This run uses the IHP SG13G2 PDK with a modified .lib file. The gates' delay, capacitance and power values were changed, so the results differ from those of the original IHP SG13G2. The other PDK files (.lef, .gds, wire RC) are unchanged.

$ cat src/rtl/ec_scalar_mul_ctrl_pkg.sv
// Shared definitions for the EC scalar-multiply controller: state encoding and default widths.
package ec_pkg;

    localparam int unsigned K_WIDTH_DEF  = 6;
    localparam int unsigned P_WIDTH_DEF  = 6;
    localparam int unsigned WDOG_CYC_DEF = 16;

    typedef enum logic [2:0] {
        IDLE,
        DBL,
        DWAIT,
        ADD,
        AWAIT,
        NEXT,
        DONE
    } ec_state_e;

endpackage

$ cat src/rtl/ec_scalar_mul_ctrl_if.sv
// Request/result and engine handshake bundle for ec_scalar_mul_ctrl.
// out_err exists only when EC_SM_WDOG_EN is defined.
interface ec_scalar_mul_ctrl_if
    import ec_pkg::*;
#(
    parameter int unsigned K_WIDTH = K_WIDTH_DEF,
    parameter int unsigned P_WIDTH = P_WIDTH_DEF
);
    logic               in_valid;
    logic [K_WIDTH-1:0] in_k;
    logic [P_WIDTH-1:0] in_Px;
    logic [P_WIDTH-1:0] in_Py;
    logic [P_WIDTH-1:0] in_prime;
    logic [P_WIDTH-1:0] in_a;
    logic               busy;
    logic               out_valid;
    logic [P_WIDTH-1:0] out_Rx;
    logic [P_WIDTH-1:0] out_Ry;
    logic               out_inf;
`ifdef EC_SM_WDOG_EN
    logic               out_err;
`endif
    logic               eng_in_valid;
    logic [P_WIDTH-1:0] eng_Px;
    logic [P_WIDTH-1:0] eng_Py;
    logic [P_WIDTH-1:0] eng_Qx;
    logic [P_WIDTH-1:0] eng_Qy;
    logic [P_WIDTH-1:0] eng_prime;
    logic [P_WIDTH-1:0] eng_a;
    logic               eng_out_valid;
    logic [P_WIDTH-1:0] eng_Rx;
    logic [P_WIDTH-1:0] eng_Ry;

    // master: requester plus engine side; slave: the controller
    modport master (
        output in_valid, in_k, in_Px, in_Py, in_prime, in_a,
        output eng_out_valid, eng_Rx, eng_Ry,
        input  busy, out_valid, out_Rx, out_Ry, out_inf,
`ifdef EC_SM_WDOG_EN
        input  out_err,
`endif
        input  eng_in_valid, eng_Px, eng_Py, eng_Qx, eng_Qy, eng_prime, eng_a
    );

    modport slave (
        input  in_valid, in_k, in_Px, in_Py, in_prime, in_a,
        input  eng_out_valid, eng_Rx, eng_Ry,
        output busy, out_valid, out_Rx, out_Ry, out_inf,
`ifdef EC_SM_WDOG_EN
        output out_err,
`endif
        output eng_in_valid, eng_Px, eng_Py, eng_Qx, eng_Qy, eng_prime, eng_a
    );

endinterface

$ cat src/rtl/ec_scalar_mul_ctrl_classify.sv
// Decides, for a doubling or an addition step, whether the engine is needed
// or the result is trivially infinity / the base point.
module ec_pt_classify
    import ec_pkg::*;
#(
    parameter int unsigned P_WIDTH = P_WIDTH_DEF
) (
    input  logic               is_add,
    input  logic               r_inf,
    input  logic [P_WIDTH-1:0] r_x,
    input  logic [P_WIDTH-1:0] r_y,
    input  logic [P_WIDTH-1:0] p_x,
    input  logic [P_WIDTH-1:0] p_y,
    output logic               use_engine,
    output logic               set_inf,
    output logic               load_p
);

    always_comb begin
        use_engine = 1'b0;
        set_inf    = 1'b0;
        load_p     = 1'b0;
        if (!is_add) begin
            if (!r_inf) begin
                if (r_y == '0) set_inf = 1'b1;
                else           use_engine = 1'b1;
            end
        end else begin
            // R == P with Py != 0 is a doubling of P; R == -P collapses to infinity
            if (r_inf)                          load_p     = 1'b1;
            else if (r_x != p_x)                use_engine = 1'b1;
            else if (r_y == p_y && p_y != '0)   use_engine = 1'b1;
            else                                set_inf    = 1'b1;
        end
    end

endmodule

$ cat src/rtl/ec_scalar_mul_ctrl.sv
// MSB-first double-and-add sequencer driving one shared EC point-op engine.
// Optional engine watchdog and out_err port: define EC_SM_WDOG_EN.
module ec_scalar_mul_ctrl
    import ec_pkg::*;
#(
    parameter int unsigned K_WIDTH  = K_WIDTH_DEF,
    parameter int unsigned P_WIDTH  = P_WIDTH_DEF
`ifdef EC_SM_WDOG_EN
   ,parameter int unsigned WDOG_CYC = WDOG_CYC_DEF
`endif
) (
    input logic                 clk,
    input logic                 rst_n,
    ec_scalar_mul_ctrl_if.slave bus
);

    localparam int unsigned I_W = (K_WIDTH > 1) ? $clog2(K_WIDTH) : 1;

    ec_state_e          state_q, state_d;
    logic [K_WIDTH-1:0] k_q, k_d;
    logic [P_WIDTH-1:0] px_q, px_d, py_q, py_d, prime_q, prime_d, a_q, a_d;
    logic [P_WIDTH-1:0] rx_q, rx_d, ry_q, ry_d;
    logic               r_inf_q, r_inf_d;
    logic [I_W-1:0]     i_q, i_d;
    logic               busy_q, busy_d;
    logic               out_valid_q, out_valid_d, out_inf_q, out_inf_d;
    logic [P_WIDTH-1:0] out_rx_q, out_rx_d, out_ry_q, out_ry_d;
    logic               eng_in_valid_q, eng_in_valid_d;
    logic [P_WIDTH-1:0] eng_px_q, eng_px_d, eng_py_q, eng_py_d;
    logic [P_WIDTH-1:0] eng_qx_q, eng_qx_d, eng_qy_q, eng_qy_d;
    logic               cls_use_engine, cls_set_inf, cls_load_p;
`ifdef EC_SM_WDOG_EN
    localparam int unsigned WDOG_W = $clog2(WDOG_CYC + 1);
    logic [WDOG_W-1:0]  wdog_q, wdog_d;
    logic               err_q, err_d, out_err_q, out_err_d;
`endif

    ec_pt_classify #(.P_WIDTH(P_WIDTH)) u_classify (
        .is_add     (state_q == ADD),
        .r_inf      (r_inf_q),
        .r_x        (rx_q),
        .r_y        (ry_q),
        .p_x        (px_q),
        .p_y        (py_q),
        .use_engine (cls_use_engine),
        .set_inf    (cls_set_inf),
        .load_p     (cls_load_p)
    );

    always_comb begin
        state_d        = state_q;
        k_d            = k_q;
        px_d           = px_q;
        py_d           = py_q;
        prime_d        = prime_q;
        a_d            = a_q;
        rx_d           = rx_q;
        ry_d           = ry_q;
        r_inf_d        = r_inf_q;
        i_d            = i_q;
        busy_d         = busy_q;
        out_valid_d    = 1'b0;
        out_rx_d       = '0;
        out_ry_d       = '0;
        out_inf_d      = 1'b0;
        eng_in_valid_d = 1'b0;
        eng_px_d       = eng_px_q;
        eng_py_d       = eng_py_q;
        eng_qx_d       = eng_qx_q;
        eng_qy_d       = eng_qy_q;
`ifdef EC_SM_WDOG_EN
        wdog_d         = wdog_q;
        err_d          = err_q;
        out_err_d      = 1'b0;
`endif
        unique case (state_q)
            IDLE: if (bus.in_valid) begin
                k_d     = bus.in_k;
                px_d    = bus.in_Px;
                py_d    = bus.in_Py;
                prime_d = bus.in_prime;
                a_d     = bus.in_a;
                i_d     = I_W'(K_WIDTH - 1);
                r_inf_d = 1'b1;
                busy_d  = 1'b1;
`ifdef EC_SM_WDOG_EN
                err_d   = 1'b0;
`endif
                state_d = DBL;
            end
            DBL, ADD: begin
                if (state_q == ADD && !k_q[i_q]) begin
                    state_d = NEXT;
                end else if (cls_load_p) begin
                    rx_d    = px_q;
                    ry_d    = py_q;
                    r_inf_d = 1'b0;
                    state_d = NEXT;
                end else if (cls_use_engine) begin
                    // operands stay on the bus until the engine answers
                    eng_in_valid_d = 1'b1;
                    eng_px_d       = rx_q;
                    eng_py_d       = ry_q;
                    eng_qx_d       = (state_q == DBL) ? rx_q : px_q;
                    eng_qy_d       = (state_q == DBL) ? ry_q : py_q;
`ifdef EC_SM_WDOG_EN
                    wdog_d         = '0;
`endif
                    state_d        = (state_q == DBL) ? DWAIT : AWAIT;
                end else begin
                    if (cls_set_inf) r_inf_d = 1'b1;
                    state_d = (state_q == DBL) ? ADD : NEXT;
                end
            end
            DWAIT, AWAIT: begin
                if (bus.eng_out_valid) begin
                    rx_d     = bus.eng_Rx;
                    ry_d     = bus.eng_Ry;
                    r_inf_d  = 1'b0;
                    eng_px_d = '0;
                    eng_py_d = '0;
                    eng_qx_d = '0;
                    eng_qy_d = '0;
                    state_d  = (state_q == DWAIT) ? ADD : NEXT;
                end
`ifdef EC_SM_WDOG_EN
                else if (wdog_q == WDOG_W'(WDOG_CYC - 1)) begin
                    err_d    = 1'b1;
                    eng_px_d = '0;
                    eng_py_d = '0;
                    eng_qx_d = '0;
                    eng_qy_d = '0;
                    state_d  = DONE;
                end else begin
                    wdog_d = wdog_q + 1'b1;
                end
`endif
            end
            NEXT: begin
                if (i_q == '0) begin
                    state_d = DONE;
                end else begin
                    i_d     = i_q - 1'b1;
                    state_d = DBL;
                end
            end
            DONE: begin
                out_valid_d = 1'b1;
                out_inf_d   = r_inf_q;
                out_rx_d    = r_inf_q ? '0 : rx_q;
                out_ry_d    = r_inf_q ? '0 : ry_q;
`ifdef EC_SM_WDOG_EN
                if (err_q) begin
                    out_inf_d = 1'b0;
                    out_rx_d  = '0;
                    out_ry_d  = '0;
                end
                out_err_d   = err_q;
`endif
                busy_d      = 1'b0;
                state_d     = IDLE;
            end
            default: state_d = IDLE;
        endcase
    end

    always_ff @(posedge clk or negedge rst_n) begin
        if (!rst_n) begin
            state_q        <= IDLE;
            k_q            <= '0;
            px_q           <= '0;
            py_q           <= '0;
            prime_q        <= '0;
            a_q            <= '0;
            rx_q           <= '0;
            ry_q           <= '0;
            r_inf_q        <= 1'b0;
            i_q            <= '0;
            busy_q         <= 1'b0;
            out_valid_q    <= 1'b0;
            out_rx_q       <= '0;
            out_ry_q       <= '0;
            out_inf_q      <= 1'b0;
            eng_in_valid_q <= 1'b0;
            eng_px_q       <= '0;
            eng_py_q       <= '0;
            eng_qx_q       <= '0;
            eng_qy_q       <= '0;
`ifdef EC_SM_WDOG_EN
            wdog_q         <= '0;
            err_q          <= 1'b0;
            out_err_q      <= 1'b0;
`endif
        end else begin
            state_q        <= state_d;
            k_q            <= k_d;
            px_q           <= px_d;
            py_q           <= py_d;
            prime_q        <= prime_d;
            a_q            <= a_d;
            rx_q           <= rx_d;
            ry_q           <= ry_d;
            r_inf_q        <= r_inf_d;
            i_q            <= i_d;
            busy_q         <= busy_d;
            out_valid_q    <= out_valid_d;
            out_rx_q       <= out_rx_d;
            out_ry_q       <= out_ry_d;
            out_inf_q      <= out_inf_d;
            eng_in_valid_q <= eng_in_valid_d;
            eng_px_q       <= eng_px_d;
            eng_py_q       <= eng_py_d;
            eng_qx_q       <= eng_qx_d;
            eng_qy_q       <= eng_qy_d;
`ifdef EC_SM_WDOG_EN
            wdog_q         <= wdog_d;
            err_q          <= err_d;
            out_err_q      <= out_err_d;
`endif
        end
    end

    assign bus.busy         = busy_q;
    assign bus.out_valid    = out_valid_q;
    assign bus.out_Rx       = out_rx_q;
    assign bus.out_Ry       = out_ry_q;
    assign bus.out_inf      = out_inf_q;
    assign bus.eng_in_valid = eng_in_valid_q;
    assign bus.eng_Px       = eng_px_q;
    assign bus.eng_Py       = eng_py_q;
    assign bus.eng_Qx       = eng_qx_q;
    assign bus.eng_Qy       = eng_qy_q;
    assign bus.eng_prime    = prime_q;
    assign bus.eng_a        = a_q;
`ifdef EC_SM_WDOG_EN
    assign bus.out_err      = out_err_q;
`endif

endmodule

$ cat src/flat_wrapper.sv
// flat-port wrapper written by rule: the top's interface ports become plain ports
module ec_scalar_mul_ctrl_flat import ec_pkg::*;
#(
    parameter int unsigned K_WIDTH  = K_WIDTH_DEF,
    parameter int unsigned P_WIDTH  = P_WIDTH_DEF

)
  (clk, rst_n, bus_in_valid, bus_in_k, bus_in_Px, bus_in_Py, bus_in_prime, bus_in_a, bus_eng_out_valid, bus_eng_Rx, bus_eng_Ry, bus_busy, bus_out_valid, bus_out_Rx, bus_out_Ry, bus_out_inf, bus_eng_in_valid, bus_eng_Px, bus_eng_Py, bus_eng_Qx, bus_eng_Qy, bus_eng_prime, bus_eng_a);
  ec_scalar_mul_ctrl_if #(.K_WIDTH(K_WIDTH), .P_WIDTH(P_WIDTH)) bus_i ();
  input logic clk;
  input logic rst_n;
  input wire logic [$bits(bus_i.in_valid)-1:0] bus_in_valid;
  input wire logic [$bits(bus_i.in_k)-1:0] bus_in_k;
  input wire logic [$bits(bus_i.in_Px)-1:0] bus_in_Px;
  input wire logic [$bits(bus_i.in_Py)-1:0] bus_in_Py;
  input wire logic [$bits(bus_i.in_prime)-1:0] bus_in_prime;
  input wire logic [$bits(bus_i.in_a)-1:0] bus_in_a;
  input wire logic [$bits(bus_i.eng_out_valid)-1:0] bus_eng_out_valid;
  input wire logic [$bits(bus_i.eng_Rx)-1:0] bus_eng_Rx;
  input wire logic [$bits(bus_i.eng_Ry)-1:0] bus_eng_Ry;
  output wire logic [$bits(bus_i.busy)-1:0] bus_busy;
  output wire logic [$bits(bus_i.out_valid)-1:0] bus_out_valid;
  output wire logic [$bits(bus_i.out_Rx)-1:0] bus_out_Rx;
  output wire logic [$bits(bus_i.out_Ry)-1:0] bus_out_Ry;
  output wire logic [$bits(bus_i.out_inf)-1:0] bus_out_inf;
  output wire logic [$bits(bus_i.eng_in_valid)-1:0] bus_eng_in_valid;
  output wire logic [$bits(bus_i.eng_Px)-1:0] bus_eng_Px;
  output wire logic [$bits(bus_i.eng_Py)-1:0] bus_eng_Py;
  output wire logic [$bits(bus_i.eng_Qx)-1:0] bus_eng_Qx;
  output wire logic [$bits(bus_i.eng_Qy)-1:0] bus_eng_Qy;
  output wire logic [$bits(bus_i.eng_prime)-1:0] bus_eng_prime;
  output wire logic [$bits(bus_i.eng_a)-1:0] bus_eng_a;
  assign bus_i.in_valid = bus_in_valid;
  assign bus_i.in_k = bus_in_k;
  assign bus_i.in_Px = bus_in_Px;
  assign bus_i.in_Py = bus_in_Py;
  assign bus_i.in_prime = bus_in_prime;
  assign bus_i.in_a = bus_in_a;
  assign bus_i.eng_out_valid = bus_eng_out_valid;
  assign bus_i.eng_Rx = bus_eng_Rx;
  assign bus_i.eng_Ry = bus_eng_Ry;
  assign bus_busy = bus_i.busy;
  assign bus_out_valid = bus_i.out_valid;
  assign bus_out_Rx = bus_i.out_Rx;
  assign bus_out_Ry = bus_i.out_Ry;
  assign bus_out_inf = bus_i.out_inf;
  assign bus_eng_in_valid = bus_i.eng_in_valid;
  assign bus_eng_Px = bus_i.eng_Px;
  assign bus_eng_Py = bus_i.eng_Py;
  assign bus_eng_Qx = bus_i.eng_Qx;
  assign bus_eng_Qy = bus_i.eng_Qy;
  assign bus_eng_prime = bus_i.eng_prime;
  assign bus_eng_a = bus_i.eng_a;
  ec_scalar_mul_ctrl #(.K_WIDTH(K_WIDTH), .P_WIDTH(P_WIDTH)) u_core (.clk(clk), .rst_n(rst_n), .bus(bus_i));
endmodule
$ cat config.mk
export PLATFORM = ihp-sg13g2
export DESIGN_NAME = ec_scalar_mul_ctrl_flat
export DESIGN_NICKNAME = d
export VERILOG_FILES = /design/src/rtl/ec_scalar_mul_ctrl_pkg.sv /design/src/rtl/ec_scalar_mul_ctrl_if.sv /design/src/rtl/ec_scalar_mul_ctrl_classify.sv /design/src/rtl/ec_scalar_mul_ctrl.sv /design/src/flat_wrapper.sv
export SDC_FILE = /design/constraint.sdc
export NUM_CORES = 1
export LEC_CHECK = 0
export BUFFER_PORTS_ARGS = -buffer_cell sg13g2_buf_2
export CAP_MARGIN = 40
export CELL_PAD_IN_SITES_DETAIL_PLACEMENT = 0
export CELL_PAD_IN_SITES_GLOBAL_PLACEMENT = 1
export CORE_MARGIN = 24
export CORE_UTILIZATION = 41
export DETAILED_ROUTE_END_ITERATION = 10
export GPL_TIMING_DRIVEN = 0
export HOLD_SLACK_MARGIN = 0.1
export LIB_FILES = /design/modified/sg13g2_stdcell_typ_1p20V_25C.lib
export PLACE_DENSITY = 0.84
export SKIP_CTS_REPAIR_TIMING = 1
export SYNTH_ARGS = -nofsm -noshare
export SYNTH_HDL_FRONTEND = slang
export SYNTH_HIERARCHICAL = 1
export SYNTH_SLANG_ARGS = --single-unit
$ cat constraint.sdc
create_clock -name clk -period 2.55 [get_ports clk]
set_clock_uncertainty 0.05 [all_clocks]
set_input_delay 0.255 -clock clk [delete_from_list [all_inputs] [get_ports clk]]
set_output_delay 0.255 -clock clk [all_outputs]
set_load 0.05 [all_outputs]
$ cat ihp-sg13g2_excerpts/config.mk
# Some lines of ihp-sg13g2/config.mk
# The design's config.mk overrides what is set with ?=.
export DONT_USE_CELLS += \
sg13g2_lgcp_1 \
sg13g2_sighold \
sg13g2_slgcp_1 \
sg13g2_dfrbp_2
export IO_PLACER_V ?= Metal2
export IO_PLACER_H ?= Metal3
export MIN_ROUTING_LAYER    ?= Metal2
export MAX_ROUTING_LAYER    ?= Metal5
$ cat ihp-sg13g2_excerpts/tech.lef
# Some lines of ihp-sg13g2/lef/sg13g2_tech.lef
LAYER Metal1
  TYPE ROUTING ;
  DIRECTION HORIZONTAL ;
  PITCH 0.42 ;
  WIDTH 0.16 ;
END Metal1
LAYER Metal2
  TYPE ROUTING ;
  DIRECTION VERTICAL ;
  PITCH 0.48 ;
  WIDTH 0.20 ;
END Metal2
LAYER Metal3
  TYPE ROUTING ;
  DIRECTION HORIZONTAL ;
  PITCH 0.42 ;
  WIDTH 0.20 ;
END Metal3
LAYER Metal4
  TYPE ROUTING ;
  DIRECTION VERTICAL ;
  PITCH 0.48 ;
  WIDTH 0.20 ;
END Metal4
LAYER Metal5
  TYPE ROUTING ;
  DIRECTION HORIZONTAL ;
  PITCH 0.42 ;
  WIDTH 0.20 ;
END Metal5
# Some lines of ihp-sg13g2/lef/sg13g2_stdcell.lef
SITE CoreSite
  CLASS CORE ;
  SIZE 0.48 BY 3.78 ;
END CoreSite
$ cat ihp-sg13g2_excerpts/setRC.tcl
# Some lines of ihp-sg13g2/setRC.tcl
# kohm/um and pF/um, for estimates until the routed wires are extracted.
set_layer_rc -layer Metal2 -resistance 2.53519E-03 -capacitance 1.69121E-04
set_layer_rc -layer Metal3 -resistance 1.54329E-03 -capacitance 1.82832E-04
set_layer_rc -layer Metal4 -resistance 6.31424E-04 -capacitance 1.66454E-04
set_layer_rc -layer Metal5 -resistance 6.84051E-04 -capacitance 8.57431E-05
set_wire_rc -signal -resistance 2.07259E-03 -capacitance 1.73072E-04
set_wire_rc -clock -resistance 2.48603E-03 -capacitance 1.44812E-04
$ cat ihp-sg13g2_excerpts/modified/cells.lib
/* modified .lib: these are not the original PDK's values */
/* An excerpt, not the whole library; the values are the modified ones that the flow read. Cells:
   for some kinds of gate, the type with the most instances after synthesis of run 1. Some cells of
   the worst setup path after synthesis of run 1 are included. Some of that path's arcs have their
   delay table, with only the index points near the path's slews and loads. Of an arc's conditions,
   only those that set its delay on the path are kept. Further tables are examples, with their first
   few index points only. Other cells, attributes and tables are omitted. */
/* /design/modified/sg13g2_stdcell_typ_1p20V_25C.lib (modified) */
library (sg13g2_stdcell_typ_1p20V_25C) {
  delay_model : table_lookup;
  capacitive_load_unit (1,pf);
  leakage_power_unit : "1pW";
  time_unit : "1ns";
  voltage_unit : "1V";
  nom_voltage : 1.2;
  power_lut_template (POWER_7x7ds1) {
    variable_1 : input_transition_time;
    variable_2 : total_output_net_capacitance;
  }
  lu_table_template (TIMING_DELAY_7x7ds1) {
    variable_1 : input_net_transition;
    variable_2 : total_output_net_capacitance;
  }
  power_lut_template (passive_POWER_7x1ds1) {
    variable_1 : input_transition_time;
  }
  cell (sg13g2_a21oi_1) {
    area : 9.072;
    cell_leakage_power : 155.689;
    pin (Y) {
      direction : "output";
      function : "!((A1*A2)+B1)";
      max_capacitance : 0.3;
    }
    pin (A1) {
      direction : "input";
      capacitance : 0.00382768;
    }
    pin (A2) {
      direction : "input";
      capacitance : 0.00387285;
    }
    pin (B1) {
      direction : "input";
      capacitance : 0.00365543;
    }
  }
  cell (sg13g2_a221oi_1) {
    area : 14.5152;
    pin (Y) {
      direction : "output";
      function : "!((A1*A2)+(B1*B2)+C1)";
      max_capacitance : 0.3;
      timing () {
        related_pin : "B2";
        timing_sense : negative_unate;
        timing_type : combinational;
        when : "(A1 * !A2 * B1 * !C1)";
        cell_rise (TIMING_DELAY_7x7ds1) {
          index_1 ("0.0966, 0.174, 0.3294");
          index_2 ("0.001, 0.0234");
          values ( \
            "0.175784, 0.435491", \
            "0.203161, 0.47", \
            "0.245176, 0.536626" \
          );
        }
      }
    }
    pin (A1) {
      direction : "input";
      capacitance : 0.00376752;
    }
    pin (A2) {
      direction : "input";
      capacitance : 0.00381314;
    }
    pin (B1) {
      direction : "input";
      capacitance : 0.00371415;
    }
    pin (B2) {
      direction : "input";
      capacitance : 0.00383615;
    }
    pin (C1) {
      direction : "input";
      capacitance : 0.00362699;
    }
  }
  cell (sg13g2_and2_1) {
    area : 9.072;
    cell_leakage_power : 99.0792;
    pin (X) {
      direction : "output";
      function : "(A*B)";
      max_capacitance : 0.3;
      timing () {
        related_pin : "A";
        timing_sense : positive_unate;
        timing_type : combinational;
        cell_rise (TIMING_DELAY_7x7ds1) {
          index_1 ("0.0186, 0.0966, 0.174");
          index_2 ("0.001, 0.0234");
          values ( \
            "0.0749162, 0.152643", \
            "0.111291, 0.190117", \
            "0.13516, 0.21492" \
          );
        }
      }
    }
    pin (A) {
      direction : "input";
      capacitance : 0.00330533;
    }
    pin (B) {
      direction : "input";
      capacitance : 0.00329696;
    }
  }
  cell (sg13g2_buf_8) {
    area : 23.5872;
    cell_leakage_power : 748.105;
    pin (X) {
      direction : "output";
      function : "A";
      max_capacitance : 2.4;
      timing () {
        related_pin : "A";
        timing_sense : positive_unate;
        timing_type : combinational;
        cell_rise (TIMING_DELAY_7x7ds1) {
          index_1 ("0.174, 0.3294");
          index_2 ("0.001, 0.1872, 0.312");
          values ( \
            "0.183328, 0.301097, 0.368714", \
            "0.238458, 0.363145, 0.430215" \
          );
        }
      }
    }
    pin (A) {
      direction : "input";
      capacitance : 0.00813749;
    }
  }
  cell (sg13g2_dfrbpq_1) {
    area : 48.9888;
    cell_leakage_power : 627.935;
    pin (Q) {
      direction : "output";
      function : "IQ";
      max_capacitance : 0.3;
      timing () {
        related_pin : "CLK";
        timing_sense : non_unate;
        timing_type : rising_edge;
        cell_fall (TIMING_DELAY_7x7ds1) {
          index_1 ("0.0186, 0.0966, 0.174");
          index_2 ("0.001, 0.0234, 0.039");
          values ( \
            "0.251485, 0.340862, 0.397282", \
            "0.312787, 0.40237, 0.459013", \
            "0.353999, 0.443534, 0.500115" \
          );
        }
      }
    }
    pin (CLK) {
      direction : "input";
      capacitance : 0.00268659;
      internal_power () {
        rise_power (passive_POWER_7x1ds1) {
          index_1 ("0.0186, 0.0966, 0.174");
          values ( \
            "0.00695948, 0.00671611, 0.00673275" \
          );
        }
      }
    }
    pin (D) {
      direction : "input";
      capacitance : 0.00137703;
    }
    pin (RESET_B) {
      direction : "input";
      capacitance : 0.00493406;
    }
    ff (IQ,IQN) {
      clear : "RESET_B'";
      clocked_on : "CLK";
      next_state : "D";
    }
  }
  cell (sg13g2_inv_1) {
    area : 5.4432;
    cell_leakage_power : 90.7246;
    pin (Y) {
      direction : "output";
      function : "!(A)";
      max_capacitance : 0.3;
      timing () {
        related_pin : "A";
        timing_sense : negative_unate;
        timing_type : combinational;
        cell_rise (TIMING_DELAY_7x7ds1) {
          index_1 ("0.0186, 0.0966");
          index_2 ("0.001, 0.0234, 0.039");
          values ( \
            "0.0287906, 0.118856, 0.179392", \
            "0.0557668, 0.178331, 0.241279" \
          );
        }
      }
    }
    pin (A) {
      direction : "input";
      capacitance : 0.00306817;
    }
  }
  cell (sg13g2_mux2_1) {
    area : 18.144;
    cell_leakage_power : 298.07;
    pin (X) {
      direction : "output";
      function : "(!S*A0)+(S*A1)";
      max_capacitance : 0.3;
      timing () {
        related_pin : "S";
        timing_sense : negative_unate;
        timing_type : combinational;
        when : "(A0 * !A1)";
        cell_fall (TIMING_DELAY_7x7ds1) {
          index_1 ("0.0186, 0.0966");
          index_2 ("0.001, 0.0234");
          values ( \
            "0.234246, 0.345916", \
            "0.290666, 0.402215" \
          );
        }
      }
      internal_power () {
        related_pin : "S";
        rise_power (POWER_7x7ds1) {
          index_1 ("0.0186, 0.0966");
          index_2 ("0.001, 0.0234");
          values ( \
            "0.00490146, 0.00510698", \
            "0.00485213, 0.00504723" \
          );
        }
      }
    }
    pin (A0) {
      direction : "input";
      capacitance : 0.00289177;
    }
    pin (A1) {
      direction : "input";
      capacitance : 0.00299999;
    }
    pin (S) {
      direction : "input";
      capacitance : 0.00525232;
    }
  }
  cell (sg13g2_nand2_1) {
    area : 7.2576;
    cell_leakage_power : 86.9328;
    pin (Y) {
      direction : "output";
      function : "!(A*B)";
      max_capacitance : 0.3;
      internal_power () {
        related_pin : "B";
        rise_power (POWER_7x7ds1) {
          index_1 ("0.0186, 0.0966, 0.174");
          index_2 ("0.001, 0.0234");
          values ( \
            "0.00153452, 0.00165058", \
            "0.00141451, 0.0015435", \
            "0.00150603, 0.00149498" \
          );
        }
      }
    }
    pin (A) {
      direction : "input";
      capacitance : 0.00282821;
    }
    pin (B) {
      direction : "input";
      capacitance : 0.00291856;
    }
  }
  cell (sg13g2_nand4_1) {
    area : 10.8864;
    pin (Y) {
      direction : "output";
      function : "!(A*B*C*D)";
      max_capacitance : 0.3;
      timing () {
        related_pin : "D";
        timing_sense : negative_unate;
        timing_type : combinational;
        cell_fall (TIMING_DELAY_7x7ds1) {
          index_1 ("0.0966, 0.174");
          index_2 ("0.001, 0.0234");
          values ( \
            "0.159927, 0.426278", \
            "0.185955, 0.460751" \
          );
        }
      }
    }
    pin (A) {
      direction : "input";
      capacitance : 0.00281361;
    }
    pin (B) {
      direction : "input";
      capacitance : 0.00295013;
    }
    pin (C) {
      direction : "input";
      capacitance : 0.00296849;
    }
    pin (D) {
      direction : "input";
      capacitance : 0.00293935;
    }
  }
  cell (sg13g2_nor2b_1) {
    area : 9.072;
    cell_leakage_power : 158.915;
    pin (Y) {
      direction : "output";
      function : "!(A+!B_N)";
      max_capacitance : 0.3;
    }
    pin (A) {
      direction : "input";
      capacitance : 0.00406364;
    }
    pin (B_N) {
      direction : "input";
      capacitance : 0.00314964;
    }
  }
  cell (sg13g2_nor4_2) {
    area : 21.7728;
    pin (Y) {
      direction : "output";
      function : "!(A+B+C+D)";
      max_capacitance : 0.6;
      timing () {
        related_pin : "A";
        timing_sense : negative_unate;
        timing_type : combinational;
        cell_rise (TIMING_DELAY_7x7ds1) {
          index_1 ("0.0966, 0.174, 0.3294");
          index_2 ("0.001, 0.0468, 0.078");
          values ( \
            "0.155792, 0.469817, 0.680765", \
            "0.174778, 0.492086, 0.703273", \
            "0.200568, 0.53121, 0.743088" \
          );
        }
      }
    }
    pin (A) {
      direction : "input";
      capacitance : 0.00800484;
    }
    pin (B) {
      direction : "input";
      capacitance : 0.00794685;
    }
    pin (C) {
      direction : "input";
      capacitance : 0.00788416;
    }
    pin (D) {
      direction : "input";
      capacitance : 0.00769222;
    }
  }
  cell (sg13g2_o21ai_1) {
    area : 9.072;
    cell_leakage_power : 122.841;
    pin (Y) {
      direction : "output";
      function : "!((A1+A2)*B1)";
      max_capacitance : 0.3;
      timing () {
        related_pin : "A1";
        timing_sense : negative_unate;
        timing_type : combinational;
        cell_rise (TIMING_DELAY_7x7ds1) {
          index_1 ("0.0186, 0.0966");
          index_2 ("0.001, 0.0234");
          values ( \
            "0.101599, 0.339913", \
            "0.144929, 0.389169" \
          );
        }
      }
    }
    pin (A1) {
      direction : "input";
      capacitance : 0.00445045;
    }
    pin (A2) {
      direction : "input";
      capacitance : 0.00440959;
    }
    pin (B1) {
      direction : "input";
      capacitance : 0.00423671;
    }
  }
  cell (sg13g2_xor2_1) {
    area : 14.5152;
    cell_leakage_power : 253.199;
    pin (X) {
      direction : "output";
      function : "(A^B)";
      max_capacitance : 0.3;
      timing () {
        related_pin : "A";
        timing_sense : positive_unate;
        timing_type : combinational;
        when : "!B";
        cell_fall (TIMING_DELAY_7x7ds1) {
          index_1 ("0.0966, 0.174");
          index_2 ("0.001, 0.0234, 0.039");
          values ( \
            "0.188863, 0.290189, 0.347845", \
            "0.220357, 0.324491, 0.382544" \
          );
        }
      }
    }
    pin (A) {
      direction : "input";
      capacitance : 0.00660706;
    }
    pin (B) {
      direction : "input";
      capacitance : 0.00590595;
    }
  }
}
# results with the modified .lib
# After elaboration in Yosys (flattened, before gate mapping)
# Index checks and enable logic that the tools add are counted.
[classes]
eq_ne = 17
bitwise_logic = 0
n_shift = 0
order_cmp = 1
reduce_logical = 20
add_sub_neg = 1
n_mux = 74
n_mul = 0
div = 0
[op_table]
columns = ["operator", "n"]
rows = [
  ["$mux 6", 25],
  ["$pmux 6 s2", 6],
  ["$mux 3", 11],
  ["$mux 1", 27],
  ["$pmux 3 s4", 1],
  ["$ne 2x2->1 const B", 5],
  ["$eq 3x3->1 const B", 3],
  ["$eq 3x2->1 const B", 2],
  ["$eq 6x6->1", 1],
  ["$logic_not 3->1", 2],
  ["$logic_not 6->1", 1],
  ["$ne 6x6->1", 1],
  ["$pmux 3 s2", 1],
  ["$reduce_and 2->1", 3],
  ["$reduce_and 6->1", 1],
  ["$reduce_bool 2->1", 3],
  ["$reduce_bool 6->1", 1],
  ["$reduce_and 5->1", 1],
  ["$lt 3x4->1 const B", 1],
  ["$ne 2x1->1 const B", 2],
  ["$reduce_and 4->1", 1],
  ["$reduce_or 2->1", 2],
  ["$bmux 1 s3", 1],
  ["$eq 3x1->1 const B", 1],
  ["other kinds (9)", 10],
]
[word_totals]
memories = 0
ramBits = 0
mem_bits_ro = 0
regBits = 89
in_bits = 46
word_cells = 133
latch_bits = 0
out_inout_bits = 52

# Depth between registers and ports, before layout
# Gate-level depths: netlist of run 1.
[logic_depth]
word_depth = 11
depth_mapped = 10
mapped_depth_nobuf = 10

# Hierarchy
# The synthesis of run 1 kept the hierarchy.
[by_module_without_submodules]
columns = ["mod", "n_inst", "area_each_um2", "cells_each"]
rows = [
  ["ec_scalar_mul_ctrl", 1, 7179.5, 310],
  ["ec_pt_classify", 1, 342.9, 27],
]

# Least setup slack after synthesis of run 1
# No wires, ideal clock.
[synth_path]
path_type = "reg2reg"
startpoint = "register u_core.ry_q[2]"
endpoint = "register u_core.eng_px_q[0], in the netlist u_core/bus.eng_Px[0]"
synth_period_minus_slack_ns = 2.608
setup_time_ns = 0.220
arrival_ns = 2.338
required_time_ns = 2.280
path_stages_with_launch = 10
path_slack_ns = -0.058
path_cell_list = "dfrbpq_1 -> xor2_1 -> nor4_2 -> nand4_1 -> a221oi_1 -> nor2b_1 -> nand2_1 -> a21oi_2 -> buf_8 -> mux2_1"
[synth_via]
elab_chain_len = 8
elab_cells_between_ends = 11
cone_classes = "2 x eq/ne; 6 x mux; 3 x reduce/logical"
[synth_rtl]
columns = ["element", "line_no", "source"]
rows = [
  ["start: declaration", "ec_scalar_mul_ctrl.sv:22", "logic [P_WIDTH-1:0] rx_q, rx_d, ry_q, ry_d;"],
  ["start signal: assignment", "ec_scalar_mul_ctrl.sv:202", "ry_q <= ry_d;"],
  ["$eq 6x6->1", "ec_scalar_mul_ctrl_classify.sv:32", "else if (r_y == p_y && p_y != '0) use_engine = 1'b1;"],
  ["$logic_and 1x1->1", "ec_scalar_mul_ctrl_classify.sv:32", ""],
  ["$mux 1", "ec_scalar_mul_ctrl_classify.sv:32", ""],
  ["$mux 1", "ec_scalar_mul_ctrl_classify.sv:31", "else if (r_x != p_x) use_engine = 1'b1;"],
  ["$mux 1", "ec_scalar_mul_ctrl_classify.sv:30", "if (r_inf) load_p = 1'b1;"],
  ["$mux 1 (*)", "ec_scalar_mul_ctrl_classify.sv:23", "if (!is_add) begin"],
  ["via u_core.cls_use_engine", "ec_scalar_mul_ctrl.sv:31", "logic cls_use_engine, cls_set_inf, cls_load_p;"],
  ["$ne 2x1->1 (no source line) (*)", "--", ""],
  ["$reduce_and 5->1 (no source line) (*)", "--", ""],
  ["end signal: assignment", "ec_scalar_mul_ctrl.sv:211", "eng_px_q <= eng_px_d;"],
  ["end: declaration", "ec_scalar_mul_ctrl.sv:29", "logic [P_WIDTH-1:0] eng_px_q, eng_px_d, eng_py_q, eng_py_d;"],
]
# The timed path passes the listed nets; every way through them passes the cells marked *.
# A chain may end at the register's enable or synchronous reset.

# Worst setup path in the final report of run 1
[layout_path]
startpoint = "register u_core.py_q[1]"
endpoint = "register u_core.eng_in_valid_q, in the netlist u_core/bus.eng_in_valid"
[layout_via]
elab_chain_len = 10
elab_cells_between_ends = 11
cone_classes = "1 x eq/ne; 8 x mux; 2 x reduce/logical"
[layout_rtl]
columns = ["element", "line_no", "source"]
rows = [
  ["start: declaration", "ec_scalar_mul_ctrl.sv:21", "logic [P_WIDTH-1:0] px_q, px_d, py_q, py_d, prime_q, prime_d, a_q, a_d;"],
  ["start signal: assignment", "ec_scalar_mul_ctrl.sv:198", "py_q <= py_d;"],
  ["$eq 6x6->1 / $reduce_bool 6->1 (equally long branches)", "ec_scalar_mul_ctrl_classify.sv:32", ""],
  ["$logic_and 1x1->1 (*)", "ec_scalar_mul_ctrl_classify.sv:32", ""],
  ["$mux 1 (*)", "ec_scalar_mul_ctrl_classify.sv:32", ""],
  ["$mux 1 (*)", "ec_scalar_mul_ctrl_classify.sv:31", ""],
  ["$mux 1 (*)", "ec_scalar_mul_ctrl_classify.sv:30", ""],
  ["$mux 1 (*)", "ec_scalar_mul_ctrl_classify.sv:23", ""],
  ["via u_core.cls_use_engine", "ec_scalar_mul_ctrl.sv:31", ""],
  ["$mux 1 (*)", "ec_scalar_mul_ctrl.sv:99", "end else if (cls_use_engine) begin"],
  ["$mux 1 (*)", "ec_scalar_mul_ctrl.sv:94", "end else if (cls_load_p) begin"],
  ["$mux 1 (*)", "ec_scalar_mul_ctrl.sv:92", "if (state_q == ADD && !k_q[i_q]) begin"],
  ["$mux 1 (*)", "ec_scalar_mul_ctrl.sv:76", "unique case (state_q)"],
  ["via u_core.eng_in_valid_d", "ec_scalar_mul_ctrl.sv:28", "logic eng_in_valid_q, eng_in_valid_d;"],
  ["end signal: assignment", "ec_scalar_mul_ctrl.sv:210", "eng_in_valid_q <= eng_in_valid_d;"],
  ["end: declaration", "ec_scalar_mul_ctrl.sv:28", ""],
]
# Marks and branches as above.

# The excerpt's cells in the synthesized netlist of run 1
[synth_cell_usage]
columns = ["cell_type", "n", "total_area_um2"]
rows = [
  ["dfrbpq_1", 89, 4360.0],
  ["mux2_1", 83, 1506.0],
  ["nand2_1", 30, 217.7],
  ["a21oi_1", 18, 163.3],
  ["nor2b_1", 17, 154.2],
  ["and2_1", 15, 136.1],
  ["xor2_1", 7, 101.6],
  ["buf_8", 6, 141.5],
  ["o21ai_1", 6, 54.4],
  ["inv_1", 5, 27.2],
  ["nor4_2", 1, 21.8],
  ["a221oi_1", 1, 14.5],
  ["nand4_1", 1, 10.9],
  ["other types (17)", 58, 613.2],
  ["all cells", 337, 7522.4],
]

# Worst setup path after synthesis of run 1, arc by arc
# No wires, ideal clock.
[synth_launch]
path_type = "reg2reg"
launch_clock_arrival_ns = 0.0000
[synth_arcs]
columns = ["cell_type", "pins", "edge_in_out", "in_slew_ns", "fanout", "load_cap_pF", "cell_delay_ns"]
rows = [
  ["dfrbpq_1", "CLK to Q", "rise to fall", 0.0000, 6, 0.0225, 0.3226],
  ["xor2_1", "A to X", "fall to fall", 0.1241, 1, 0.0081, 0.2325],
  ["nor4_2", "A to Y", "fall to rise", 0.1396, 2, 0.0064, 0.2034],
  ["nand4_1", "D to Y", "rise to fall", 0.1467, 1, 0.0038, 0.2102],
  ["a221oi_1", "B2 to Y", "fall to rise", 0.1417, 2, 0.0063, 0.2544],
  ["nor2b_1", "B_N to Y", "rise to rise", 0.1995, 2, 0.0060, 0.1839],
  ["nand2_1", "B to Y", "rise to fall", 0.0883, 2, 0.0114, 0.1550],
  ["a21oi_2", "A1 to Y", "fall to rise", 0.1560, 6, 0.0378, 0.2596],
  ["buf_8", "A to X", "rise to rise", 0.2378, 10, 0.0530, 0.2396],
  ["mux2_1", "S to X", "rise to fall", 0.0749, 1, 0.0014, 0.2769],
]
[synth_path_end]
arrival_ns = 2.3380
required_time_ns = 2.2795
path_slack_ns = -0.0585

# results with the modified .lib
==> results of run 1 <==
-- path summary, 6_finish.rpt --
path	from	endpoint	slack, ns	depth (start not counted)
max	u_core/py_q[1]	u_core/bus.eng_in_valid	-0.30	13
min	bus_in_valid	u_core/i_q[2]	0.13	4
max reg2reg	u_core/py_q[1]	u_core/bus.eng_in_valid	-0.30	13
min reg2reg	u_core/ry_q[2]	u_core/bus.out_Ry[2]	0.47	1
max in group asynchronous	rst_n	u_core/bus.eng_Py[5]	0.66	5
min in group asynchronous	rst_n	u_core/bus.out_valid	0.23	2
-- sequential cells by signal, summed over array words and instances, names as in the netlist, 6 cells and up --
name / flops
u_core/py_q: 6
u_core/bus.eng_Qy: 6
u_core/k_q: 6
u_core/bus.eng_Px: 6
u_core/bus.out_Rx: 6
u_core/px_q: 6
u_core/bus.eng_Py: 6
u_core/bus.eng_prime: 6
u_core/bus.eng_Qx: 6
u_core/rx_q: 6
u_core/bus.out_Ry: 6
u_core/bus.eng_a: 6
u_core/ry_q: 6
-- worst register-to-register path, stage delays in order (launching register included) --
cell      delay [ns]
dfrbpq_2        0.35
xor2_1          0.22
nor4_2          0.25
nand4_1         0.26
a221oi_1        0.31
nor2b_2         0.21
nand2_2         0.12
buf_1           0.15
buf_1           0.13
buf_1           0.14
buf_1           0.14
buf_1           0.12
buf_1           0.12
nor2_1          0.08
-- area by class of cell --
type / instances / area share [%]
clock inverters: 7 / 0.3829
clock buffers: 17 / 3.938
plain buffers: 17 / 2.388
flip-flops and latches: 89 / 43.96
repair buffers: 193 / 19.80
inverters: 5 / 0.2735
multi-input cells: 226 / 29.26
-- cells in the mapped netlist --
cell type	instances	area, µm²
a21o_1	4	50.80
a21oi_1	18	163.3
a21oi_2	2	29.03
a221oi_1	1	14.52
a22oi_1	2	21.70
and2_1	15	136.1
and4_1	2	29.03
and4_2	1	16.33
buf_1	5	36.29
buf_2	5	45.36
buf_4	1	14.52
buf_8	6	141.5
dfrbpq_1	89	4360
inv_1	5	27.22
mux2_1	83	1506
nand2_1	30	217.7
nand2_2	1	10.89
nand2b_1	3	27.22
nand3_1	3	27.22
nand3b_1	4	50.80
nand4_1	1	10.89
nor2_1	7	50.80
nor2_2	1	10.89
nor2b_1	17	154.2
nor3_1	8	72.58
nor4_1	3	32.66
nor4_2	1	21.77
o21ai_1	6	54.43
xnor2_1	6	87.09
xor2_1	7	101.6
-- routing by layer --
layer | global-route usage (%) | vias to the layer above | routed length [µm]
Metal1 | - | 1672 | -
Metal2 | 15.12 | 1491 | 8696
Metal3 | 10.73 | 48 | 7709
Metal4 | 0 | 0 | 234
Metal5 | 0 | - | 0
-- report_power, final --
part	switching (mW)	total, mW	internal, mW
registers	0.314	2.01	1.70
clock network	0.349	0.674	0.324
logic	1.38	2.18	0.795
-- cells in the final DEF, fill, tap and decap left out, drive strengths merged, types with 7 or more instances in the layout --
cell	netlist	routed
buf	17	196
and2	15	15
nor3	8	8
xor2	7	7
nor2b	17	17
a21oi	20	20
nand2	31	31
dlygate4sd3	0	31
nor2	8	8
inv	5	12
dfrbpq	89	89
mux2	83	83
-- cells by family (layout without fill, tap and decap cells) --
family	count (synthesis)	in the layout	synth area share [%]
multiplexers	83	83	20.02
flip-flops	89	89	57.96
AO/OA/AOI/OAI	33	33	4.437
XOR/XNOR	13	13	2.508
AND/OR/NAND/NOR	97	97	11.55
buffers and inverters	22	239	3.522
-- metrics by stage --
stage	setup TNS, ns	util (%)	worst slack [ns]	instance area (µm²)	hold WS [ns]
2_1_floorplan	0	-	0.02683	7530	0.3631
3_3_place_gp	-6.714	46.96	-0.3317	8410	0.4522
3_5_place_dp	-17.99	48.18	-0.8469	8627	0.4479
4_1_cts	-19.57	50.58	-0.8994	9057	-0.05352
5_1_grt	-12.56	55.57	-0.5039	9952	0.09311
6_report	-5.446	55.57	-0.2973	9952	0.1328
==> key figures, run 1 <==
Synthesis
  • Number of synthesis warnings: 5
  • Mapped Nets: 383
  • Post-Syn Area per Cell: 22.32 µm²
  • Synthesized flop and latch total: 89
  • Netlist Area Pre-Place: 7523 µm²
  • Distinct cells, synth: 30
  • Syn Inst Count: 337
  • Post-synthesis sequential area ratio: 57.96%

Die
  • I/O pins: 98
  • Die area: 33660 µm²
  • Starting Density: 42.01%
  • Chip width: 183.5 µm
  • Core Area: 17910 µm²
  • Die span in y: 183.5 µm
  • # Taps: 0
  • Core Rows: 35

Setup path
  • Setup crit end kind: flip-flop
  • WS Path Type: reg2reg
  • Critical path's top delay family: simple AND/OR/NAND/NOR gates
  • Worst Path Max Fanout: 5
  • Critical Path RT: 2.85 ns
  • Crit-path cells: xor2_1, nor4_2, nand4_1, a221oi_1, nor2b_2, nand2_2, buf_1, buf_1, buf_1, buf_1, buf_1, buf_1, nor2_1
  • Critical path's most frequent cell: buf_1
  • Slowest CP cell: dfrbpq_2
  • WP buf/inv: 6
  • Element type at the critical path start: flip-flop
  • Slowest cell delay on critical path: 0.35 ns
  • Critical path data arrival time: 3.14 ns

STA
  • RSZ-0062 raised after global routing: yes
  • Crit path time final: 2.847 ns
  • Fmax: 351.2 MHz
  • Slew margin rel.: 83.27%
  • Pins over their fanout limit: 1
  • Fin crit share: 111.7%
  • Worst Max-Slew Pin Slew: 0.4195 ns
  • Slew Limit Fails: 0
  • Final hold violation count: 0
  • Final setup violating endpoints: 33
  • Setup slack after layout: -0.2973 ns

Cells and area
  • Nets: 595
  • Antenna Cells: 0
  • Area Growth Syn to Fin: 32.30%
  • Share of cells above drive strength 1: 27.98%
  • Multi-input logic area: 2912 µm²
  • Layout fillers: 911
  • Sequential cell area: 4375 µm²
  • Layout Cells excl Fill: 554

Global routing
  • All-Layer GR Usage: 6.347%
  • Largest net degree at the start of global routing: 17
  • Gr ovfl total: 0
  • First-pass GRT wire length: 23.23 mm
  • Initial antenna violation count: 0
  • Vias in the first global route: 3193

Drt
  • WL per Instance: 30.04 µm
  • Total number of vias: 3211
  • Post-route DRC: 0
  • Total Routed Length: 16.64 mm
  • Vias per cell: 5.796
  • Iteration-0 DRC Markers: 148
  • Post-DRT Antenna Nets: 0
  • Pre-antenna DRT Iters: 5

Clock tree
  • # clock sinks: 89
  • CTS clk-pin slew, worst paths: 0.06 ns
  • H-tree levels: 4
  • TritonCTS clock tree: done
  • CTS max path bufs: 2
  • Worst skew pair latency: 0.56 ns
  • CTS buffer count: 17
  • Clk root buf: buf_4

Placement
  • Buffers on Ports: 97
  • Placer Congestion: 0.5502
  • Cell count after placement: 464
  • Dpl hpwl: 12.18 mm

Power and ir drop
  • Total power: 4.860 mW
  • Worst ir drop on vdd: 5.829 mV
  • P_leak: 623.7 nW
  • Power per cell area: 488.3 nW/µm²

Job
  • Number of max-cap violations: 0

Outcome
  • Failing checks: fanout limit, setup timing
  • Status: complete, but fails checks

Hold path
  • Worst min path class: in2reg
No activity file was read; power rests on OpenSTA's default activity.
==> inputs of run 2 (changes only) <==
--- a/config.mk
+++ b/config.mk
@@ -5,17 +5,18 @@
 export SDC_FILE = /design/constraint.sdc
 export NUM_CORES = 1
 export LEC_CHECK = 0
+export ABC_AREA = 1
 export BUFFER_PORTS_ARGS = -buffer_cell sg13g2_buf_2
 export CAP_MARGIN = 40
 export CELL_PAD_IN_SITES_DETAIL_PLACEMENT = 0
 export CELL_PAD_IN_SITES_GLOBAL_PLACEMENT = 1
 export CORE_MARGIN = 24
-export CORE_UTILIZATION = 41
+export CORE_UTILIZATION = 40
 export DETAILED_ROUTE_END_ITERATION = 10
 export GPL_TIMING_DRIVEN = 0
 export HOLD_SLACK_MARGIN = 0.1
 export LIB_FILES = /design/modified/sg13g2_stdcell_typ_1p20V_25C.lib
-export PLACE_DENSITY = 0.84
+export PLACE_DENSITY = 0.85
 export SKIP_CTS_REPAIR_TIMING = 1
 export SYNTH_ARGS = -nofsm -noshare
 export SYNTH_HDL_FRONTEND = slang
# results with the modified .lib
==> key figures, run 2 <==
Synthesis
  • Mapped Nets: 569 (+49%)
  • Top-count cell post-synth: nor2_1
  • Leading post-synthesis cells by cell area: dfrbpq_1, nor2_1, mux2_1
  • Top post-synthesis cells by count: nor2_1, dfrbpq_1, inv_1, nor4_1, nor2b_1
  • XOR/XNOR share of the synthesized area: 0.5213% (-2.0 points)
  • Syn Inst Count: 523 (+55%)
  • Synthesized flop and latch total: 89 (unchanged)
  • Simple-gate share of the synthesized area: 31.32% (+20 points)
  • Primary FF master, synth: dfrbpq_1
  • Post-synthesis mux area share: 6.516% (-14 points)
  • Netlist Area Pre-Place: 8353 µm² (+11%)
  • Post-Syn Area per Cell: 15.97 µm² (-28%)
  • Yosys top cell area share: 52.19% (-5.8 points)
  • Post-synthesis compound-gate area fraction: 1.520% (-2.9 points)
  • Main combinational cell family by area after synthesis: simple AND/OR/NAND/NOR gates
  • Leading area contributor after synthesis: dfrbpq_1
  • Number of synthesis warnings: 5 (unchanged)
  • Post-synthesis sequential area ratio: 52.19% (-5.8 points)
  • Distinct cells, synth: 29 (-3.3%)

Hold path
  • Worst hold stages: 5 (+1)
  • Hold path startpoint: bus_eng_Ry[1]
  • Hold EP: u_core/ry_q[1]
  • Worst min path class: in2reg

STA
  • Final setup violating endpoints: 6 (-82%)
  • Fmax: 382.3 MHz (+8.9%)
  • RSZ-0062 raised after global routing: yes
  • Setup slack after layout: -0.06565 ns (+0.2316 ns)
  • Slew Limit Fails: 0 (unchanged)
  • Crit path time final: 2.616 ns (-0.2316 ns)
  • Fin crit share: 102.6% (-9.1 points)
  • Setup TNS: -0.1630 ns (+5.283 ns)
  • Pins over their fanout limit: 1 (unchanged)
  • Slew margin rel.: 79.80% (-3.5 points)
  • Worst Max-Slew Pin Slew: 0.5065 ns (+0.08702 ns)
  • Final hold violation count: 0 (unchanged)

Cells and area
  • Area Growth Syn to Fin: 39.68%
  • Final Core Density: 57.74% (+2.2 points)
  • Antenna Cells: 0 (unchanged)
  • Most frequent cells in the layout: nor2_1, buf_2, dfrbpq_1
  • Final Cell Area: 11670 µm² (+17%)
  • Most common cell after layout, fill and taps aside: nor2_1
  • Share of cells above drive strength 1: 31.28% (+3.3 points)
  • Nets: 778 (+31%)

Drt
  • Vias per cell: 5.519 (-4.8%)
  • WL per Instance: 27.09 µm (-9.8%)
  • Total number of vias: 4112 (+28%)
  • Total Routed Length: 20.18 mm (+21%)
  • Iteration-0 DRC Markers: 183 (+24%)
  • Post-DRT Antenna Nets: 0 (unchanged)
  • Pre-antenna DRT Iters: 4 (-1)
  • Post-route DRC: 0 (unchanged)

Clock tree
  • CTS clk-pin slew, worst paths: 0.05 ns (about the same)
  • Worst skew pair latency: 0.48 ns (-0.08 ns)
  • CTS max path bufs: 2 (unchanged)
  • # clock sinks: 89 (unchanged)
  • H-tree levels: 4 (unchanged)
  • CTS buffer count: 17 (unchanged)
  • TritonCTS clock tree: done
  • Clk root buf: buf_8

Die
  • Starting Density: 41.34% (-0.67 points)
  • Die span in y: 192.5 µm (+4.9%)
  • I/O pins: 98 (unchanged)
  • Chip width: 192.5 µm (+4.9%)
  • Core Rows: 37 (+5.7%)
  • # Taps: 0 (unchanged)
  • Die area: 37060 µm² (+10%)
  • Core Area: 20210 µm² (+13%)

Global routing
  • Gr ovfl total: 0 (unchanged)
  • Initial antenna violation count: 0 (unchanged)
  • Vias in the first global route: 4041 (+27%)
  • All-Layer GR Usage: 7.006% (+0.66 points)
  • Largest net degree at the start of global routing: 17 (unchanged)
  • First-pass GRT wire length: 28.73 mm (+24%)

Setup path
  • Slowest CP cell: dfrbpq_1
  • Setup crit end kind: flip-flop
  • WP buf/inv: 3 (-3)
  • Crit-path cells: xor2_1, nor2_1, nand2_2, nor2_2, nor2b_2, nor3_2, nand2_2, inv_2, a21oi_2, nor3_2, buf_8, buf_16, nor2b_2, nor2_1
  • Element type at the critical path start: flip-flop
  • Reg2reg setup slack: -0.07 ns (+0.23 ns)
  • Critical path's top delay family: simple AND/OR/NAND/NOR gates
  • Slowest cell delay on critical path: 0.41 ns (+0.06 ns)
  • Critical Path RT: 2.75 ns (-0.10 ns)
  • Worst Path Max Fanout: 8 (+3)
  • Worst R2R Path Depth: 14 (+1)
  • Critical R2R Launch: u_core/ry_q[3]
  • Reg-to-Reg End: u_core/bus.eng_Qy[1]
  • Critical path data arrival time: 2.82 ns (-0.32 ns)
  • WS Path Type: reg2reg

Outcome
  • Failing checks: fanout limit, setup timing
  • Status: complete, but fails checks

Power and ir drop
  • Power per cell area: 562.1 nW/µm² (+15%)
  • P_leak: 674.8 nW (+8.2%)
  • Worst ir drop on vdd: 13.02 mV (+120%)

Job
  • Number of max-cap violations: 0 (unchanged)

Placement
  • Dpl hpwl: 15.18 mm (+25%)
  • Placer Congestion: 0.5342 (-2.9%)
  • Buffers on Ports: 97 (unchanged)
  • Post-placement cell area: 9536 µm² (+11%)
[run 2: cell count changes after synthesis, sizes merged, moves of 9 or more]
| cell | delta |
|---|---|
| nor2 | +150 |
| inv | +56 |
| mux2 | -53 |
| nor4 | +32 |
| nor2b | +28 |
| nor3 | +21 |
| nand2 | -14 |
| a21oi | -13 |
| and2 | -11 |
| buf | +9 |
[run 2: per-stage QoR]
stage / total power [mW] / hold WS [ns] / setup WS [ns] / instances
4_1_cts: 5.974 / 0.02208 / -0.9602 / 693
5_1_grt: 7.007 / 0.1576 / -0.2150 / 745
3_5_place_dp: 4.846 / 0.4744 / -0.9232 / 661
6_report: 6.559 / 0.1604 / -0.06565 / 745
2_1_floorplan: 3.994 / 0.3631 / 0.04285 / 523
3_3_place_gp: 4.690 / 0.4521 / -0.4495 / 620
[run 2: power by group]
group          internal, mW  switching (mW)  total [mW]
clock network         0.658           0.442        1.10
logic                  1.07            2.31        3.38
registers              1.74           0.338        2.08
total                  3.46            3.09        6.56
[run 2: how the worst max path moves through the flow]
stage / from / endpoint / cells after the start
CTS: u_core/state_q[0] / u_core/bus.eng_Qy[1] / 18
floorplan: u_core/state_q[0] / u_core/bus.eng_Qy[1] / 17
finish: u_core/ry_q[3] / u_core/bus.eng_Qy[1] / 14
global placement: u_core/state_q[0] / u_core/bus.eng_Qy[1] / 17
detailed placement: u_core/state_q[0] / u_core/bus.eng_Qy[1] / 18
global route: u_core/state_q[0] / u_core/bus.eng_Qy[1] / 18
[run 2: cells by family (layout without fill, tap and decap cells)]
kind of cell / Yosys count / in the layout
AOI/OAI and AO/OA: 13 / 13
xor gates and xnor gates: 3 / 3
buffers and inverters: 87 / 309
DFF: 89 / 89
muxes: 30 / 30
and+or+nand+nor: 301 / 301
[run 2: area by class of cell]
type	count	area, µm²
clock buffers	25	807.4
clock inverters	7	38.10
fillers	1082	8539
flip-flops and latches	89	4373
multi-input cells	347	3545
repair buffers	190	2146
plain buffers	26	386.5
inverters	61	372.0
[run 2: worst min-delay path: cells and delay by family]
family        cells  cell delay, ns
buf+inv           1            0.09
simple gates      4            0.23
[run 2: routing by layer]
metal	part of all wire [%]	routed length, µm	GRT usage (%)	up-vias
Metal3	44	8787	11.31	108
Metal4	3.3	674	0	2
Metal2	53	10700	17.38	1828
Metal5	0.10	21	0	-
Metal1	-	-	-	2174
==> inputs of run 3 (changes only) <==
--- a/config.mk
+++ b/config.mk
@@ -10,7 +10,7 @@
 export CAP_MARGIN = 40
 export CELL_PAD_IN_SITES_DETAIL_PLACEMENT = 0
 export CELL_PAD_IN_SITES_GLOBAL_PLACEMENT = 1
-export CORE_MARGIN = 24
+export CORE_MARGIN = 35
 export CORE_UTILIZATION = 40
 export DETAILED_ROUTE_END_ITERATION = 10
 export GPL_TIMING_DRIVEN = 0
# results with the modified .lib
==> key figures, run 3 (same netlist as run 2, synthesis figures left out) <==
STA
  • Slew Limit Fails: 0 (unchanged)
  • RSZ-0062 raised after global routing: yes
  • Crit path time final: 2.663 ns (+0.04718 ns)
  • Final setup violating endpoints: 24 (+18)
  • Fmax: 375.5 MHz (-1.8%)
  • Hold Slack: 0.1420 ns (-0.01837 ns)
  • Worst Max-Slew Pin Slew: 0.4218 ns (-0.08465 ns)
  • Pins over their fanout limit: 1 (unchanged)
  • Slew margin rel.: 83.18% (+3.4 points)
  • Setup slack after layout: -0.1128 ns (-0.04718 ns)
  • Fin crit share: 104.4% (+1.9 points)
  • Final hold violation count: 0 (unchanged)

Power and ir drop
  • P_leak: 689.2 nW (+2.1%)
  • Worst ir drop on vdd: 8.680 mV (-33%)
  • Power per cell area: 559.7 nW/µm² (-0.42%)

Setup path
  • Critical path data arrival time: 2.90 ns (+0.08 ns)
  • Critical R2R Launch: u_core/state_q[0]
  • WS Path Type: reg2reg
  • Crit-path cells: inv_2, nor2_2, nand2_2, inv_4, inv_4, a21oi_2, nand3_1, nor2_1, nor2b_2, nor3_2, nand2_2, inv_2, a21oi_2, nor3_2, buf_8, buf_16, nor2b_2, nor2_1
  • Worst Path Max Fanout: 8 (unchanged)
  • Element type at the critical path start: flip-flop
  • Slowest CP cell: dfrbpq_2
  • Worst R2R Path Depth: 18 (+4)
  • Critical Path RT: 2.79 ns (+0.04 ns)
  • Worst Setup SP: u_core/state_q[0]
  • Setup crit end kind: flip-flop
  • Slowest cell delay on critical path: 0.35 ns (-0.06 ns)

Cells and area
  • Share of cells above drive strength 1: 29.23% (-2.0 points)
  • Nets: 772 (-0.77%)
  • Layout fillers: 1082 (unchanged)
  • Layout Cells excl Fill: 739 (-0.81%)
  • Final Cell Area: 11300 µm² (-3.2%)
  • Antenna Cells: 0 (unchanged)
  • Most frequent cells in the layout: nor2_1, buf_2, dfrbpq_1
  • Final Core Density: 56.11% (-1.6 points)
  • Most common cell after layout, fill and taps aside: nor2_1
  • Area Growth Syn to Fin: 35.27%

Clock tree
  • Clk root buf: buf_8
  • H-tree levels: 4 (unchanged)
  • CTS clk-pin slew, worst paths: 0.05 ns (about the same)
  • CTS buffer count: 17 (unchanged)
  • Worst skew pair latency: 0.48 ns (about the same)
  • CTS max path bufs: 2 (unchanged)
  • # clock sinks: 89 (unchanged)
  • TritonCTS clock tree: done

Placement
  • Post-place setup slack: -0.9710 ns (-0.04774 ns)
  • Cell count after placement: 660 (-0.15%)
  • Dpl hpwl: 16.43 mm (+8.3%)
  • Post-placement cell area: 9529 µm² (about the same)
  • Buffers on Ports: 97 (unchanged)
  • Placer Congestion: 0.5568 (+4.2%)

Hold path
  • Worst hold stages: 5 (unchanged)
  • Worst min path class: in2reg
  • Hold path startpoint: bus_eng_Rx[3]

Global routing
  • Gr ovfl total: 0 (unchanged)
  • First-pass GRT wire length: 30.06 mm (+4.6%)
  • All-Layer GR Usage: 5.977% (-1.0 points)
  • Largest net degree at the start of global routing: 17 (unchanged)
  • Initial antenna violation count: 0 (unchanged)
  • Vias in the first global route: 4175 (+3.3%)

Drt
  • Post-DRT Antenna Nets: 0 (unchanged)
  • Total Routed Length: 21.19 mm (+5.0%)
  • Total number of vias: 4171 (+1.4%)
  • Vias per cell: 5.644 (+2.3%)
  • Post-route DRC: 0 (unchanged)
  • Pre-antenna DRT Iters: 5 (+1)
  • WL per Instance: 28.67 µm (+5.8%)
  • Iteration-0 DRC Markers: 224 (+22%)

Die
  • I/O pins: 98 (unchanged)
  • Core Area: 20140 µm² (-0.33%)
  • Die area: 46010 µm² (+24%)
  • Starting Density: 41.48% (+0.14 points)
  • Chip width: 214.5 µm (+11%)
  • # Taps: 0 (unchanged)
  • Core Rows: 37 (unchanged)
  • Die span in y: 214.5 µm (+11%)

Job
  • Number of max-cap violations: 0 (unchanged)

Outcome
  • Failing checks: fanout limit, setup timing
  • Status: complete, but fails checks
[run 3: changes by cell type in the layout (fill, tap and decap cells not counted), moves of 2 or more]
| cell | delta |
|---|---|
| buf_8 | -3 |
| buf_1 | -2 |
| nor2b_2 | +4 |
| dfrbpq_1 | +2 |
| buf_2 | +3 |
| dfrbpq_2 | -2 |
| nor4_1 | +10 |
| inv_1 | +2 |
| buf_16 | -4 |
| nor4_2 | -10 |
| nor3_1 | +3 |
| nor2b_1 | -4 |
| nor3_2 | -3 |
[run 3: routing by layer]
layer | global-route usage, % | up-vias | share of wire [%] | wire [µm]
Metal5 | 0 | - | 0.11 | 24
Metal4 | 0.1142 | 2 | 4.2 | 880
Metal3 | 10.09 | 104 | 46 | 9712
Metal2 | 14.11 | 1911 | 50 | 10570
Metal1 | - | 2154 | - | -
[run 3: power breakdown]
part           internal, mW  switching [mW]
Clock                 0.660           0.450
Combinational         0.919            2.23
Sequential             1.73           0.333
[run 3: path summary, 6_finish.rpt]
kind	endpoint	slack, ns
max in group asynchronous	u_core/bus.eng_a[1]	0.93
worst max register to register	u_core/bus.eng_Py[3]	-0.11
worst max-delay path	u_core/bus.eng_Py[3]	-0.11
worst min register to register	u_core/bus.busy	0.48
min in group asynchronous	u_core/bus.eng_Qy[2]	0.31
worst min-delay path	u_core/rx_q[3]	0.14
[run 3: layout make-up]
cell class	count	area [µm²]	area share [%]
Buffer	26	328.4	2.906
Clock inverter	7	38.10	0.3372
Timing Repair Buffer	184	1965	17.39
Multi-Input combinational cell	347	3427	30.33
Inverter	61	364.7	3.227
Sequential cell	89	4369	38.66
Clock buffer	25	807.4	7.145
[run 3: per-stage QoR]
step | setup TNS, ns | power [mW]
floorplan | 0 | 3.994
global placement | -10.20 | 4.709
detailed placement | -19.77 | 4.876
CTS | -20.44 | 6.009
global route | -6.797 | 6.764
finish | -1.890 | 6.325
[run 3: critical path, delay by kind of cell, from the launching register on]
kind                   cells  cell delay (ns)
AO/OA/AOI/OAI              2             0.28
buffers and inverters      6             0.60
flip-flops                 1             0.35
AND/OR/NAND/NOR           10             1.18
